File: src/rtl/prog_loader.sv
// prog_loader: byte-stream program loader driving the write side of the
// 8-bit program memory. Frames are LEN, 2*LEN payload bytes (instruction
// high byte first), then an XOR checksum of the payload. The CPU is held
// in reset until a frame checks out.
//
// Optional feature: define LOADER_TIMEOUT_EN to abort a frame into the
// error state after TIMEOUT_CYCLES busy cycles without an accepted byte.
//
// Handshake: a byte transfers in every cycle where in_valid && in_ready.
// in_ready depends only on the state register, never on in_valid, and
// in_data is ignored whenever in_valid is low.
module prog_loader #(
    parameter logic [7:0] BASE_ADDR      = 8'h00,
    parameter int         MAX_WORDS      = 128,
    parameter int         TIMEOUT_CYCLES = 1024
) (
    input  logic       clk,
    input  logic       reset,
    input  logic       start,
    input  logic       in_valid,
    input  logic [7:0] in_data,
    output logic       in_ready,
    output logic [7:0] mem_address,
    output logic       mem_write_enable,
    output logic [7:0] mem_write_data,
    output logic       cpu_reset,
    output logic       busy,
    output logic       done,
    output logic       error,
    output logic [7:0] words_loaded,
    output logic [2:0] state_dbg
);

    localparam logic [2:0] S_IDLE = 3'd0;
    localparam logic [2:0] S_LEN  = 3'd1;
    localparam logic [2:0] S_HI   = 3'd2;
    localparam logic [2:0] S_LO   = 3'd3;
    localparam logic [2:0] S_CHK  = 3'd4;
    localparam logic [2:0] S_DONE = 3'd5;
    localparam logic [2:0] S_ERR  = 3'd6;

    localparam logic [8:0] MAX_LEN = MAX_WORDS[8:0];

    logic [2:0] state_q, state_d;
    logic [7:0] len_q, len_d;
    logic [7:0] words_q, words_d;
    logic [7:0] next_addr_q, next_addr_d;
    logic [7:0] acc_q, acc_d;
    logic       mem_we_q, mem_we_d;
    logic [7:0] mem_addr_q, mem_addr_d;
    logic [7:0] mem_data_q, mem_data_d;
    logic       release_q, release_d;
    logic       accept;
    logic       busy_s;

`ifdef LOADER_TIMEOUT_EN
    localparam int TW = $clog2(TIMEOUT_CYCLES + 1);
    logic [TW-1:0] idle_cnt_q, idle_cnt_d;
`endif

    assign busy_s           = (state_q == S_LEN) || (state_q == S_HI) ||
                              (state_q == S_LO)  || (state_q == S_CHK);
    assign accept           = in_valid && busy_s;

    assign in_ready         = busy_s;
    assign busy             = busy_s;
    assign done             = (state_q == S_DONE);
    assign error            = (state_q == S_ERR);
    // Released only once the loader has sat in DONE for a full cycle.
    assign cpu_reset        = !release_q;
    assign mem_address      = mem_addr_q;
    assign mem_write_enable = mem_we_q;
    assign mem_write_data   = mem_data_q;
    assign words_loaded     = words_q;
    assign state_dbg        = state_q;

    // Next-state, payload write and checksum logic.
    always_comb begin
        state_d     = state_q;
        len_d       = len_q;
        words_d     = words_q;
        next_addr_d = next_addr_q;
        acc_d       = acc_q;
        mem_we_d    = 1'b0;
        mem_addr_d  = mem_addr_q;
        mem_data_d  = mem_data_q;

        case (state_q)
            S_IDLE, S_DONE, S_ERR: begin
                if (start) begin
                    state_d     = S_LEN;
                    words_d     = 8'h00;
                    next_addr_d = BASE_ADDR;
                    acc_d       = 8'h00;
                end
            end
            S_LEN: begin
                if (accept) begin
                    if (in_data == 8'h00 || {1'b0, in_data} > MAX_LEN) begin
                        state_d = S_ERR;
                    end else begin
                        len_d   = in_data;
                        state_d = S_HI;
                    end
                end
            end
            S_HI, S_LO: begin
                if (accept) begin
                    mem_we_d    = 1'b1;
                    mem_addr_d  = next_addr_q;
                    mem_data_d  = in_data;
                    next_addr_d = next_addr_q + 8'd1;
                    acc_d       = acc_q ^ in_data;
                    if (state_q == S_HI) begin
                        state_d = S_LO;
                    end else begin
                        words_d = words_q + 8'd1;
                        state_d = (words_q + 8'd1 == len_q) ? S_CHK : S_HI;
                    end
                end
            end
            S_CHK: begin
                if (accept) begin
                    state_d = (in_data == acc_q) ? S_DONE : S_ERR;
                end
            end
            default: state_d = S_IDLE;
        endcase

`ifdef LOADER_TIMEOUT_EN
        // Any busy cycle without a byte counts towards the timeout; the
        // count restarts on every accepted byte and whenever not busy.
        idle_cnt_d = '0;
        if (busy_s && !accept) begin
            if (idle_cnt_q == TW'(TIMEOUT_CYCLES - 1)) begin
                state_d = S_ERR;
            end else begin
                idle_cnt_d = idle_cnt_q + 1'b1;
            end
        end
`endif

        release_d = (state_q == S_DONE) && (state_d == S_DONE);
    end

    // State and output registers with synchronous reset.
    always_ff @(posedge clk) begin
        if (reset) begin
            state_q     <= S_IDLE;
            len_q       <= 8'h00;
            words_q     <= 8'h00;
            next_addr_q <= BASE_ADDR;
            acc_q       <= 8'h00;
            mem_we_q    <= 1'b0;
            mem_addr_q  <= BASE_ADDR;
            mem_data_q  <= 8'h00;
            release_q   <= 1'b0;
        end else begin
            state_q     <= state_d;
            len_q       <= len_d;
            words_q     <= words_d;
            next_addr_q <= next_addr_d;
            acc_q       <= acc_d;
            mem_we_q    <= mem_we_d;
            mem_addr_q  <= mem_addr_d;
            mem_data_q  <= mem_data_d;
            release_q   <= release_d;
        end
    end

`ifdef LOADER_TIMEOUT_EN
    // Idle-cycle counter register.
    always_ff @(posedge clk) begin
        if (reset) begin
            idle_cnt_q <= '0;
        end else begin
            idle_cnt_q <= idle_cnt_d;
        end
    end
`endif

endmodule

File: config.mk
export PLATFORM = asap7
export DESIGN_NAME = prog_loader
export DESIGN_NICKNAME = d
export VERILOG_FILES = /design/src/rtl/prog_loader.sv
export SDC_FILE = /design/constraint.sdc
export NUM_CORES = 1
export LEC_CHECK = 0
export BUFFER_PORTS_ARGS = -buffer_cell BUFx2_ASAP7_75t_R
export CAP_MARGIN = 20
export CORE_MARGIN = 2
export CORE_UTILIZATION = 58
export CORNER = TC
export CTS_CLUSTER_DIAMETER = 5
export DETAILED_ROUTE_END_ITERATION = 10
export PLACE_DENSITY = 0.93
export SYNTH_ARGS = -nofsm -noshare
export SYNTH_HDL_FRONTEND = slang
export SYNTH_SLANG_ARGS = --single-unit
File: constraint.sdc
# times in ps, capacitances in fF
create_clock -name clk -period 420 [get_ports clk]
set_input_delay 42 -clock clk [delete_from_list [all_inputs] [get_ports clk]]
set_output_delay 42 -clock clk [all_outputs]
set_load 10 [all_outputs]
# == Word-level counts from Yosys, hierarchy flattened ==
# Cells that the tools add are included.
# word_totals
regBits,53
latch_bits,0
mem_bits_rw,0
rom_bits,0
output_inout_bits,33
word_cells,62
memories,0
# classes
add_sub_neg,2
multipliers,0
n_div,0
n_lt_le_gt_ge,1
n_eq_ne,12
shift,0
n_mux,18
n_bitwise,3
n_reduce_logical,17
# ops
operator,count
8-bit case mux with 2 select lines,3
8-bit 2-to-1 mux,5
3-bit 2-to-1 mux,7
8-bit by 1-bit adder with 8-bit output (second input constant),2
8-bit == test,2
3-bit == test (second input constant),4
3-bit case mux with 4 select lines,1
8-bit > comparator (second input constant),1
8-bit zero test,1
8-bit bitwise XOR,1
3-bit by 2-bit == test with 1-bit output (second input constant),2
2-bit inequality test (second input constant),3
3-bit AND reduction,2
1-bit logical OR,4
4-bit AND reduction,1
2-bit OR reduction,2
3-bit by 1-bit == test with 1-bit output (second input constant),1
3-bit zero test,1
3-bit OR reduction,1
1-bit logical AND,2
2-bit 2-to-1 mux,1
1-bit NOT,2
2-bit AND reduction,1
2-bit nonzero test,1
other kinds (2),2

# == Depth between registers and ports, before layout ==
# Gate-level depths: netlist (run 1).
# depth
ltp_word,9
depth_mapped,8
ltp_nobuf,6

# == Worst setup path before layout (run 1) ==
# OpenSTA, ideal clock, no wires.
# synth_timing
path_type,reg2reg
start,"register words_q[3], in the netlist words_loaded[3]"
end,"register state_q[2], in the netlist state_dbg[2]"
setup_time_ps,21.4
t_arrival_ps,309.1
required_time_ps,398.6
path_slack_ps,89.5
stages_incl_launch_ff,8
synth_period_minus_slack_ps,330.5
path_cell_list,DFFHQNx1 -> OR4x1 -> BUFx6f -> OR4x2 -> XNOR2x1 -> OR5x1 -> OR4x1 -> OAI22x1
# synth_between
elab_chain_cells,6
# synth_lines
element,line,text
"start, declared",46,"logic [7:0] words_q, words_d;"
"start signal, assigned",161,words_q <= words_d;
8-bit by 1-bit adder with 8-bit output,118,state_d = (words_q + 8'd1 == len_q) ? S_CHK : S_HI;
8-bit == test,118,
3-bit 2-to-1 mux,118,
3-bit 2-to-1 mux,114,if (state_q == S_HI) begin
3-bit 2-to-1 mux,108,if (accept) begin
3-bit case mux with 4 select lines,88,case (state_q)
"end signal, assigned",159,state_q <= state_d;
"end, declared",44,"logic [2:0] state_q, state_d;"
# No other way between the ends.
# A chain may end at the register's enable or synchronous reset.

# == Worst setup path after layout (run 1) ==
# Same ends and word-level chain as after synthesis.

==> impl_summary.log, run 1 <==
INFO  metric fillerInstances = 350
INFO  metric detail_route.vias_per_cell = 7.05
INFO  metric final_net_count = 366
INFO  metric drt_first_pass_iters = 4
INFO  metric antenna_left = 0
INFO  metric cts_made_buffers = 5
INFO  metric timing.setup.tns = 0 ps
INFO  metric layout_min_cycle_time = 353 ps
INFO  metric top_level_ports = 45
INFO  metric cts.sink_count = 53
INFO  metric critical_path_arrival = 399 ps
INFO  metric route.m3.wl = 379 µm
INFO  metric mappedNetlistNets = 329
INFO  metric clock-skew-final = 7.46 ps
INFO  metric share_comb_of_total_power = 24.6%
INFO  metric post_synth.cell_area_avg = 0.131 µm²
INFO  metric outcome = completed
INFO  metric ir_drop = 1.99 mV
INFO  metric netSwitchingFraction = 32.8%
INFO  metric pwr_density_cell = 7370 mW/mm²
INFO  metric final_hold_vio_count = 0
INFO  metric routabilityCongestion = 0.570
INFO  metric later_pin_clock_latency_in_the_skew_report = 61 ps
INFO  metric rsz0062_at_grt = false
INFO  metric final_layout_size_suffix_gt1_share = 42.5%
INFO  metric setup.worst_path.class = flip-flop to flip-flop
INFO  metric placed_cells = 405
INFO  metric first_global_vias = 2,667
INFO  metric netSwitchingPower = 0.000112 W
INFO  metric portBuffers = 44
INFO  metric clock-root-buffer = BUFx2_ASAP7_75t_R
INFO  metric synth_cells = 317
INFO  metric wl_m2 = 281 µm
INFO  metric core_area = 67.8 µm²
INFO  metric required_time_worst_endpoint = 466 ps
INFO  metric drc = 0
INFO  metric grt_pass1_wl = 1.27 mm
INFO  metric start_util = 61.2%
INFO  metric synth.ff_latch_count = 53
INFO  metric min-delay-path-class = input port to flip-flop
INFO  metric fp-row-count = 30
INFO  metric power_leakage = 44.2 nW
INFO  metric fp.dieArea = 155 µm²
INFO  metric max_clock_freq = 2.84 GHz
INFO  metric area_growth = 11.8%
INFO  metric setup-violations-final = 0
INFO  metric m4_wirelength = 91 µm
INFO  metric final_cells = 415
INFO  metric setup.worst_path.start_class = flip-flop
INFO  metric postCtsResizedCells = 0
INFO  metric sequential_cell_area_fraction_in_the_yosys_report = 37.2%
INFO  metric dr_total_vias = 2,926
INFO  metric synth_cell_type_count = 32
INFO  metric clockPowerShare = 27.2%
INFO  metric totalWireLength = 783 µm
INFO  metric drt-wirelength-per-cell = 1.89 µm
INFO  metric finalCritPeriodShare = 84.0%
INFO  metric drt_first_iter_violations = 127
INFO  metric tightestPinTransition = 132 ps
INFO  metric cts.reportedPaths.clkPinSlew = 55 ps
INFO  metric die_h = 12.5 µm
INFO  metric post-cts-setup-buffers = 0
INFO  metric track_usage = 6.19%
INFO  metric global_route.overflow_total = 0
INFO  metric p_int = 0.000230 W
INFO  metric fp.dieW = 12.5 µm
INFO  metric largest_net_degree_at_the_start_of_global_routing = 22
INFO  metric maxSlewViolCount = 0
INFO  metric slew_headroom = 58.7%
INFO  metric hpwlAfterDp = 577 µm
INFO  metric report.power.total = 0.000342 W
INFO  metric final.hold.worst_slack = 5.40 ps
INFO  metric cts-htree-levels = 2
INFO  metric finish.utilization = 68.5%
INFO  metric post_synth_instance_area = 41.5 µm²
INFO  metric cts_tree = done
INFO  metric num_antenna_cells = 0
INFO  metric share_seq_of_total_power = 48.2%
INFO  metric clock_tree.buffer_depth = 2
INFO  metric max_cap_viol_count = 0
INFO  metric worst_setup_end_kind = flip-flop
INFO  metric ys.warnings.count = 1
INFO  metric critPathMaxFanout = 7
==> per-layer routing <==
layer	track usage, %	share of wire, %	vias to the layer above
M6	0	0	0
M5	1.95	4.0	0
M3	12.4	48	191
M7	0	0	-
M2	13.5	36	1564
M4	2.21	12	31
M1	-	-	1140
==> worst max-delay path, stage by stage, from the launching register on <==
cell and delay (ps):
DFFHQNx1_ASAP7_75t_R 81, OR4x1_ASAP7_75t_R 67, OR4x2_ASAP7_75t_R 57, XNOR2x1_ASAP7_75t_R 24
OR5x1_ASAP7_75t_R 47, OR4x1_ASAP7_75t_R 45, OAI22x1_ASAP7_75t_R 16
==> path summary, 6_finish.rpt <==
| check | from | endpoint | slack, ps | depth (start not counted) |
|---|---|---|---|---|
| hold reg to reg | acc_q[3]$_SDFFE_PP0P_ | acc_q[3]$_SDFFE_PP0P_ | 64 | 1 |
| setup / recovery | words_loaded[3]$_SDFFE_PP0P_ | state_dbg[2]$_SDFF_PP0_ | 67 | 6 |
| hold / removal | in_data[1] | mem_write_data[1]$_SDFFE_PP0P_ | 5 | 2 |
| setup reg to reg | words_loaded[3]$_SDFFE_PP0P_ | state_dbg[2]$_SDFF_PP0_ | 67 | 6 |
==> cell type report <==
cell class | instances | area [µm²] | share of cell area [%]
Clock buffer | 6 | 0.802 | 1.73
Clock inverter | 2 | 0.423 | 0.911
Inverter | 44 | 1.92 | 4.15
Multi-Input combinational cell | 200 | 22.4 | 48.2
Sequential cell | 53 | 15.5 | 33.3
Tap cell | 60 | 1.75 | 3.77
Timing Repair Buffer | 50 | 3.70 | 7.98
==> sequential cells by signal, summed over array words and instances, names as in the netlist <==
name and flops:
state_dbg 3, release_q 1, acc_q 8, words_loaded 8, mem_write_enable 1, mem_address 8, next_addr_q 8, len_q 8
mem_write_data 8
==> power groups by stage <==
stage                     registers (W)   logic, W  clock network [W]
after floorplan                0.000170  0.0000730                  0
after global routing           0.000166  0.0000872          0.0000978
after detailed placement       0.000172  0.0000836                  0
after global placement         0.000172  0.0000829                  0
after CTS                      0.000165  0.0000841          0.0000932
final                          0.000165  0.0000841          0.0000929
==> timing repair <==
| action | in CTS | in global routing |
|---|---|---|
| setup endpoints to repair | 0 | 0 |
| hold buffers | 1 | 1 |
| hold endpoints to repair | 1 | 1 |
==> per-stage QoR <==
stage	setup slack, ps	cell area [µm²]
after floorplan	89.5	41.5
after CTS	70.0	46.3
final	67.3	46.4
after global routing	57.5	46.4
after global placement	84.5	45.1
after detailed placement	80.6	45.1
==> cell usage in the layout (no fill, tap or decap), types with 5 or more instances in the layout <==
cell	n
OR3x1_ASAP7_75t_R	9
AND2x2_ASAP7_75t_R	9
XOR2x2_ASAP7_75t_R	11
OAI21x1_ASAP7_75t_R	9
DFFHQNx1_ASAP7_75t_R	53
XNOR2x2_ASAP7_75t_R	15
NAND2x1_ASAP7_75t_R	30
NOR2x1_ASAP7_75t_R	5
OA211x2_ASAP7_75t_R	28
AO21x1_ASAP7_75t_R	12
AND3x1_ASAP7_75t_R	15
INVx1_ASAP7_75t_R	44
AOI211x1_ASAP7_75t_R	7
BUFx2_ASAP7_75t_R	51
OA21x2_ASAP7_75t_R	21
==> Yosys cell counts, drive strengths merged <==
master / n / area, µm²
AOI21: 4 / 0.467
OR2: 4 / 0.379
MAJ: 1 / 0.131
OR3: 9 / 0.787
XNOR2: 16 / 2.58
AND2: 9 / 0.787
BUF: 20 / 1.76
OAI21: 9 / 1.05
OR4: 5 / 0.525
INV: 44 / 1.92
OAI22: 3 / 0.437
NOR3: 1 / 0.160
AND3: 15 / 1.31
NOR2: 5 / 0.437
OA21: 21 / 2.14
NAND2: 30 / 2.62
OA211: 28 / 3.27
AO32: 1 / 0.117
AOI211: 7 / 1.22
OR5: 2 / 0.233
AND4: 3 / 0.306
AO22: 1 / 0.146
OA22: 2 / 0.292
AO221: 1 / 0.146
XOR2: 11 / 1.76
DFFHQN: 53 / 15.5
AO21: 12 / 1.05
==> logic make-up (layout without fill, tap and decap cells) <==
kind of cell | count (synthesis) | count (layout) | share of synthesized area, %
xor gates and xnor gates | 27 | 27 | 10.5
DFF | 53 | 53 | 37.2
adders and majority gates | 1 | 1 | 0.316
buffers and inverters | 64 | 102 | 8.89
and+or+nand+nor | 83 | 83 | 18.2
AOI/OAI and AO/OA | 89 | 89 | 24.9
(Power assumes the default switching activity.)
==> run 2: changes to the inputs <==
==> constraint.sdc (replaced) <==
# times in ps, capacitances in fF
create_clock -name clk -period 330 [get_ports clk]
set_input_delay 33 -clock clk [delete_from_list [all_inputs] [get_ports clk]]
set_output_delay 33 -clock clk [all_outputs]
set_load 10 [all_outputs]
==> run 2 against run 1 <==
Critical path depth decreased by 2. Highest routed layer unchanged. Total power rose by 32%. Sequential power rose by 27%. Largest cell class unchanged. Worst setup slack worse by 56 ps. Largest power group unchanged. Critical path type is now flip-flop to primary output.
==> impl_summary.log, run 2 (synthesis results as in run 1) <==
INFO  metric outcome = completed (unchanged)
INFO  metric placed_cell_area = 46.0 µm² (was 45.1 µm²)
INFO  metric drt_first_pass_iters = 6 (was 4)
INFO  metric cts.sink_count = 53 (unchanged)
INFO  metric cp_cell_sequence = INVx1 -> AND3x1 -> OR2x2 -> BUFx2 (was OR4x1 -> OR4x2 -> XNOR2x1 -> OR5x1 -> OR4x1 -> OAI22x1)
INFO  metric drc = 0 (unchanged)
INFO  metric first_global_vias = 2,792 (was 2,667)
INFO  metric area_growth = 15.1% (was 11.8%)
INFO  metric tightestPinTransition = 133 ps (was 132 ps)
INFO  metric ir_drop = 2.81 mV (was 1.99 mV)
INFO  metric drt_first_iter_violations = 93 (was 127)
INFO  metric critical_path.top_delay_family = flip-flops (was simple AND/OR/NAND/NOR gates)
INFO  metric max_cap_viol_count = 0 (unchanged)
INFO  metric critPathMaxFanout = 7 (unchanged)
INFO  metric required_time_worst_endpoint = 297 ps (was 466 ps)
INFO  metric setup.worst_path.start_class = flip-flop (unchanged)
INFO  metric finalCritPeriodShare = 96.6%
INFO  metric start_util = 61.2% (unchanged)
INFO  metric timing.setup.tns = 0 ps (unchanged)
INFO  metric track_usage = 6.54% (was 6.19%)
INFO  metric final_layout_size_suffix_gt1_share = 45.3% (was 42.5%)
INFO  metric clock_tree.buffer_depth = 2 (unchanged)
INFO  metric setup-violations-final = 0 (unchanged)
INFO  metric antenna_left = 0 (unchanged)
INFO  metric layout_common_cells = BUFx2_ASAP7_75t_R (57), DFFHQNx1_ASAP7_75t_R (52), INVx1_ASAP7_75t_R (44), NAND2x1_ASAP7_75t_R (30), OA211x2_ASAP7_75t_R (28) (was DFFHQNx1_ASAP7_75t_R (53), BUFx2_ASAP7_75t_R (51), INVx1_ASAP7_75t_R (44), NAND2x1_ASAP7_75t_R (30), OA211x2_ASAP7_75t_R (28))
INFO  metric rsz0062_at_grt = false (unchanged)
INFO  metric die_h = 12.5 µm (unchanged)
INFO  metric p_int = 0.000316 W (was 0.000230 W)
INFO  metric setup.worst_path.class = flip-flop to primary output (was flip-flop to flip-flop)
INFO  metric min-delay-path-class = input port to flip-flop (unchanged)
INFO  metric clock-root-buffer = BUFx2_ASAP7_75t_R (unchanged)
INFO  metric cts_tree = done (unchanged)
INFO  metric cts.reportedPaths.clkPinSlew = 49 ps (was 55 ps)
INFO  metric cts-htree-levels = 2 (unchanged)
INFO  metric fp-row-count = 30 (unchanged)
INFO  metric cp_slowest_cell = DFFHQNx2_ASAP7_75t_R (was DFFHQNx1_ASAP7_75t_R)
INFO  metric cts_made_buffers = 5 (unchanged)
INFO  metric clockPowerShare = 29.2% (was 27.2%)
INFO  metric num_antenna_cells = 0 (unchanged)
INFO  metric power_leakage = 47.0 nW (was 44.2 nW)
INFO  metric mostFrequentLayoutCell = BUFx2_ASAP7_75t_R (was DFFHQNx1_ASAP7_75t_R)
INFO  metric netSwitchingFraction = 30.2% (was 32.8%)
INFO  metric dr_total_vias = 2,972 (was 2,926)
INFO  metric pwr_density_cell = 9470 mW/mm² (was 7370 mW/mm²)
INFO  metric share_comb_of_total_power = 24.7% (was 24.6%)
INFO  metric dp_slack = 31.6 ps (was 80.6 ps)
INFO  metric grt_pass1_wl = 1.35 mm (was 1.27 mm)
INFO  metric critPathMaxStageDelay = 84 ps (was 81 ps)
INFO  metric portBuffers = 44 (unchanged)
INFO  metric core_area = 67.8 µm² (unchanged)
INFO  metric largest_net_degree_at_the_start_of_global_routing = 20 (was 22)
INFO  metric post-cts-setup-buffers = 0 (unchanged)
INFO  metric cp.buffers_inverters = 2 (was 0)
INFO  metric hpwlAfterDp = 618 µm (was 577 µm)
INFO  metric fp.dieW = 12.5 µm (unchanged)
INFO  metric drt-wirelength-per-cell = 1.89 µm (about the same)
INFO  metric worst_setup_end_kind = primary output (was flip-flop)
INFO  metric setup_ws = 11.1 ps (was 67.3 ps)
INFO  metric global_route.overflow_total = 0 (unchanged)
INFO  metric totalWireLength = 814 µm (was 783 µm)
INFO  metric later_pin_clock_latency_in_the_skew_report = 60 ps (was 61 ps)
INFO  metric fillerInstances = 331 (was 350)
INFO  metric post_route_cell_area = 47.8 µm² (was 46.4 µm²)
INFO  metric critical_path_arrival = 286 ps (was 399 ps)
INFO  metric detail_route.vias_per_cell = 6.90 (was 7.05)
INFO  metric routabilityCongestion = 0.580 (was 0.570)
INFO  metric placed_cells = 415 (was 405)
INFO  metric top_level_ports = 45 (unchanged)
INFO  metric fp.dieArea = 155 µm² (unchanged)
INFO  metric share_seq_of_total_power = 46.1% (was 48.2%)
INFO  metric layout_min_cycle_time = 319 ps
INFO  metric final_cells = 431 (was 415)
INFO  metric maxSlewViolCount = 0 (unchanged)
INFO  metric netSwitchingPower = 0.000137 W (was 0.000112 W)
INFO  metric final_hold_vio_count = 0 (unchanged)
INFO  metric slew_headroom = 58.4% (was 58.7%)
INFO  metric clock-skew-final = 7.08 ps (was 7.46 ps)
INFO  metric final_net_count = 382 (was 366)
INFO  metric max_clock_freq = 3.14 GHz
[run 2: per-stage QoR]
step,hold WS (ps),total power [W],utilization (%)
after floorplan,34.9,0.000309,-
after global placement,57.0,0.000327,67.8
after detailed placement,57.1,0.000328,67.8
after CTS,2.21,0.000454,70.5
after global routing,2.94,0.000464,70.5
final,3.77,0.000453,70.5
[run 2: cell type report]
| type | count | area [µm²] | share of cell area [%] |
|---|---|---|---|
| repair buffers | 66 | 5.07 | 10.6 |
| well taps | 60 | 1.75 | 3.66 |
| multi-input cells | 200 | 22.4 | 46.8 |
| inverters | 44 | 1.92 | 4.03 |
| flip-flops and latches | 53 | 15.5 | 32.4 |
| clock buffers | 8 | 1.21 | 2.53 |
[run 2: timing repair]
action                     CTS  global route
resized for setup            0             1
hold endpoints to repair     8             0
setup endpoints to repair    0             2
hold buffers                 8             0
[run 2: final timing paths]
check / from / endpoint / slack [ps] / cells past startpoint
worst min-delay path: in_valid / mem_write_enable$_SDFF_PP0_ / 4 / 3
worst min register to register: acc_q[3]$_SDFFE_PP0P_ / acc_q[3]$_SDFFE_PP0P_ / 63 / 1
worst max-delay path: state_dbg[2]$_SDFF_PP0_ / busy / 11 / 4
worst max register to register: words_loaded[2]$_SDFFE_PP0P_ / state_dbg[1]$_SDFF_PP0_ / 27 / 6
[run 2: worst register-to-register path: cells and delay by family, from the launching register on]
family / cells / stage delay [ps]
flip-flops: 1 / 63
XOR/XNOR: 1 / 24
AND/OR/NAND/NOR: 4 / 188
AO/OA/AOI/OAI: 1 / 30
[run 2: power groups by stage]
stage | registers, W | clock network [W] | logic [W]
after floorplan | 0.000216 | 0 | 0.0000930
after global placement | 0.000218 | 0 | 0.000109
after detailed placement | 0.000218 | 0 | 0.000110
after CTS | 0.000209 | 0.000133 | 0.000112
after global routing | 0.000210 | 0.000138 | 0.000116
final | 0.000209 | 0.000132 | 0.000112
[run 2: metal layers]
layer	wire (µm)	up-vias	global-route usage, %
M7	0	-	0
M6	0	0	0
M5	36	0	1.97
M4	92	35	2.55
M3	391	195	13.2
M2	293	1570	14.0
M1	-	1172	-
==> run 3: changes to the inputs <==
--- a/config.mk
+++ b/config.mk
@@ -6,13 +6,13 @@
 export NUM_CORES = 1
 export LEC_CHECK = 0
 export BUFFER_PORTS_ARGS = -buffer_cell BUFx2_ASAP7_75t_R
-export CAP_MARGIN = 20
 export CORE_MARGIN = 2
 export CORE_UTILIZATION = 58
 export CORNER = TC
 export CTS_CLUSTER_DIAMETER = 5
 export DETAILED_ROUTE_END_ITERATION = 10
-export PLACE_DENSITY = 0.93
+export PLACE_DENSITY = 0.82
+export SETUP_SLACK_MARGIN = 15.0
 export SYNTH_ARGS = -nofsm -noshare
 export SYNTH_HDL_FRONTEND = slang
 export SYNTH_SLANG_ARGS = --single-unit
==> run 3 against run 2 <==
Combinational power hardly changed. Die area unchanged. Count of clock-buffer cells in the layout shrank 1. Cell area is 0.88% lower. Total power is 10% lower. Core utilization shrank 0.62 points. Hold slack improved by 4.6 ps. Sequential power barely moved. Critical path type unchanged. Maximum frequency rose by 5.5%. Clock skew shrank 0.057 ps. Wire length shrank 3.6%. Via count fell by 1.1%.
==> impl_summary.log, run 3 (synthesis results as in run 1) <==
INFO  metric timing.setup.tns = 0 ps (unchanged)
INFO  metric fp.dieW = 12.5 µm (unchanged)
INFO  metric critPathMaxFanout = 7 (unchanged)
INFO  metric fp.dieArea = 155 µm² (unchanged)
INFO  metric cts_made_buffers = 5 (unchanged)
INFO  metric num_antenna_cells = 0 (unchanged)
INFO  metric min-delay-path-class = input port to flip-flop (unchanged)
INFO  metric placed_cells = 415 (unchanged)
INFO  metric tightestPinTransition = 132 ps (was 133 ps)
INFO  metric post-cts-setup-buffers = 0 (unchanged)
INFO  metric later_pin_clock_latency_in_the_skew_report = 60 ps (about the same)
INFO  metric grt.m4_usage = 2.58% (was 2.55%)
INFO  metric drt-wirelength-per-cell = 1.82 µm (was 1.89 µm)
INFO  metric largest_net_degree_at_the_start_of_global_routing = 35 (was 20)
INFO  metric critical_path_arrival = 269 ps (was 286 ps)
INFO  metric netSwitchingFraction = 33.4% (was 30.2%)
INFO  metric grt_pass1_wl = 1.28 mm (was 1.35 mm)
INFO  metric final_net_count = 383 (was 382)
INFO  metric hpwlAfterDp = 598 µm (was 618 µm)
INFO  metric report.power.total = 0.000407 W (was 0.000453 W)
INFO  metric finalCritPeriodShare = 91.6% (was 96.6%)
INFO  metric cts-htree-levels = 2 (unchanged)
INFO  metric slew_headroom = 58.6% (was 58.4%)
INFO  metric start_util = 61.2% (unchanged)
INFO  metric global_route.overflow_total = 0 (unchanged)
INFO  metric max_clock_freq = 3.31 GHz (was 3.14 GHz)
INFO  metric pwr_density_cell = 8590 mW/mm² (was 9470 mW/mm²)
INFO  metric min_path_cells = 2 (was 3)
INFO  metric layout_common_cells = BUFx2_ASAP7_75t_R (59), DFFHQNx1_ASAP7_75t_R (52), INVx1_ASAP7_75t_R (42), NAND2x1_ASAP7_75t_R (30), OA211x2_ASAP7_75t_R (28) (was BUFx2_ASAP7_75t_R (57), DFFHQNx1_ASAP7_75t_R (52), INVx1_ASAP7_75t_R (44), NAND2x1_ASAP7_75t_R (30), OA211x2_ASAP7_75t_R (28))
INFO  metric cp_cell_sequence = INVx2 -> AND3x1 -> OR2x2 -> BUFx2 (was INVx1 -> AND3x1 -> OR2x2 -> BUFx2)
INFO  metric fp-row-count = 30 (unchanged)
INFO  metric cts.reportedPaths.clkPinSlew = 49 ps (about the same)
INFO  metric setup.worst_path.start_class = flip-flop (unchanged)
INFO  metric p_int = 0.000271 W (was 0.000316 W)
INFO  metric track_usage = 6.25% (was 6.54%)
INFO  metric critical_path_cell_count = 4 (unchanged)
INFO  metric clock-skew-final = 7.03 ps (was 7.08 ps)
INFO  metric drt_first_pass_iters = 4 (was 6)
INFO  metric ir_drop = 2.19 mV (was 2.81 mV)
INFO  metric globalRoutem2Util = 13.8% (was 14.0%)
INFO  metric clockPowerShare = 21.2% (was 29.2%)
INFO  metric critPathMaxStageDelay = 78 ps (was 84 ps)
INFO  metric dr_total_vias = 2,940 (was 2,972)
INFO  metric setup-violations-final = 0 (unchanged)
INFO  metric drc = 0 (unchanged)
INFO  metric routabilityCongestion = 0.568 (was 0.580)
INFO  metric die_h = 12.5 µm (unchanged)
INFO  metric maxSlewViolCount = 0 (unchanged)
INFO  metric clock_tree.buffer_depth = 2 (unchanged)
INFO  metric cp_slowest_cell = DFFHQNx1_ASAP7_75t_R (was DFFHQNx2_ASAP7_75t_R)
INFO  metric cts.sink_count = 53 (unchanged)
INFO  metric detail_route.vias_per_cell = 6.81 (was 6.90)
INFO  metric core_area = 67.8 µm² (unchanged)
INFO  metric final_hold_vio_count = 0 (unchanged)
INFO  metric share_seq_of_total_power = 51.4% (was 46.1%)
INFO  metric global_route.peak_usage_layer = M2 (unchanged)
INFO  metric use_m3 = 12.4% (was 13.2%)
INFO  metric drt_first_iter_violations = 94 (was 93)
INFO  metric timing.reg2reg.worst_path_depth = 6 (unchanged)
INFO  metric clock-root-buffer = BUFx2_ASAP7_75t_R (unchanged)
INFO  metric worst_setup_end_kind = primary output (unchanged)
INFO  metric totalWireLength = 785 µm (was 814 µm)
INFO  metric netSwitchingPower = 0.000136 W (was 0.000137 W)
INFO  metric final_layout_size_suffix_gt1_share = 46.0% (was 45.3%)
INFO  metric portBuffers = 44 (unchanged)
INFO  metric first_global_vias = 2,717 (was 2,792)
INFO  metric cts_tree = done (unchanged)
INFO  metric fillerInstances = 365 (was 331)
INFO  metric area_growth = 14.1% (was 15.1%)
INFO  metric share_comb_of_total_power = 27.4% (was 24.7%)
INFO  metric cp.buffers_inverters = 2 (unchanged)
INFO  metric rsz0062_at_grt = false (unchanged)
INFO  metric final_cells = 432 (was 431)
INFO  metric power_leakage = 46.3 nW (was 47.0 nW)
INFO  metric setup.worst_path.class = flip-flop to primary output (unchanged)
INFO  metric mostFrequentLayoutCell = BUFx2_ASAP7_75t_R (unchanged)
INFO  metric outcome = completed (unchanged)
INFO  metric critical_path.top_delay_family = flip-flops (unchanged)
INFO  metric antenna_left = 0 (unchanged)
INFO  metric required_time_worst_endpoint = 297 ps (about the same)
INFO  metric top_level_ports = 45 (unchanged)
INFO  metric layout_min_cycle_time = 302 ps (was 319 ps)
INFO  metric max_cap_viol_count = 0 (unchanged)
[run 3: cell count changes in the layout (fill, tap and decap cells not counted), sizes merged]
cell and delta:
INV +1
[run 3: path summary, 6_finish.rpt]
path | startpoint | end | slack [ps]
max | state_dbg[2]$_SDFF_PP0_ | busy | 28
min | in_data[7] | len_q[7]$_SDFFE_PP0P_ | 8
max reg2reg | words_loaded[2]$_SDFFE_PP0P_ | state_dbg[2]$_SDFF_PP0_ | 34
min reg2reg | acc_q[3]$_SDFFE_PP0P_ | acc_q[3]$_SDFFE_PP0P_ | 63
[run 3: worst reg2reg max path, stage delays in order, from the launching register on]
cell	delay [ps]
DFFHQNx1_ASAP7_75t_R	64
OR4x1_ASAP7_75t_R	45
OR4x2_ASAP7_75t_R	48
XNOR2x1_ASAP7_75t_R	24
OR5x1_ASAP7_75t_R	45
OR4x1_ASAP7_75t_R	41
OAI22x1_ASAP7_75t_R	17
[run 3: metal layers]
metal / share of wire [%] / wire length, µm / vias up
M1: - / - / 1175
M2: 38 / 300 / 1586
M3: 48 / 375 / 151
M4: 10 / 82 / 28
M5: 3.4 / 27 / 0
M6: 0 / 0 / 0
M7: 0 / 0 / -
[run 3: metrics by stage]
| step | worst slack, ps | hold slack (ps) | instance area (µm²) | utilization, % |
|---|---|---|---|---|
| after floorplan | 9.66 | 34.9 | 41.5 | - |
| after global placement | 33.2 | 57.9 | 46.1 | 68.0 |
| after detailed placement | 30.8 | 57.6 | 46.1 | 68.0 |
| after CTS | 19.3 | 1.55 | 47.3 | 69.7 |
| after global routing | 17.7 | 4.48 | 47.4 | 69.9 |
| final | 27.7 | 8.38 | 47.4 | 69.9 |
[run 3: area by class of cell]
| class | count | area [µm²] | share of cell area [%] |
|---|---|---|---|
| Multi-Input combinational cell | 200 | 22.4 | 47.2 |
| Sequential cell | 53 | 15.5 | 32.7 |
| Timing Repair Buffer | 67 | 5.21 | 11.0 |
| Inverter | 44 | 1.95 | 4.12 |
| Tap cell | 60 | 1.75 | 3.69 |
| Clock buffer | 7 | 0.554 | 1.17 |
| Clock inverter | 1 | 0.0729 | 0.154 |
[run 3: power groups by stage]
stage / Combinational [W] / Clock (W) / Sequential, W
floorplan: 0.0000931 / 0 / 0.000216
global placement: 0.000109 / 0 / 0.000218
detailed placement: 0.000110 / 0 / 0.000218
CTS: 0.000112 / 0.0000862 / 0.000209
global route: 0.000116 / 0.0000909 / 0.000209
finish: 0.000112 / 0.0000864 / 0.000209
[run 3: repair_timing]
| action | 4_1_cts | 5_1_grt |
|---|---|---|
| hold buffers | 8 | 1 |
| setup endpoints to repair | 0 | 2 |
| endpoints found under the hold margin | 8 | 1 |
| resized for setup | 0 | 1 |
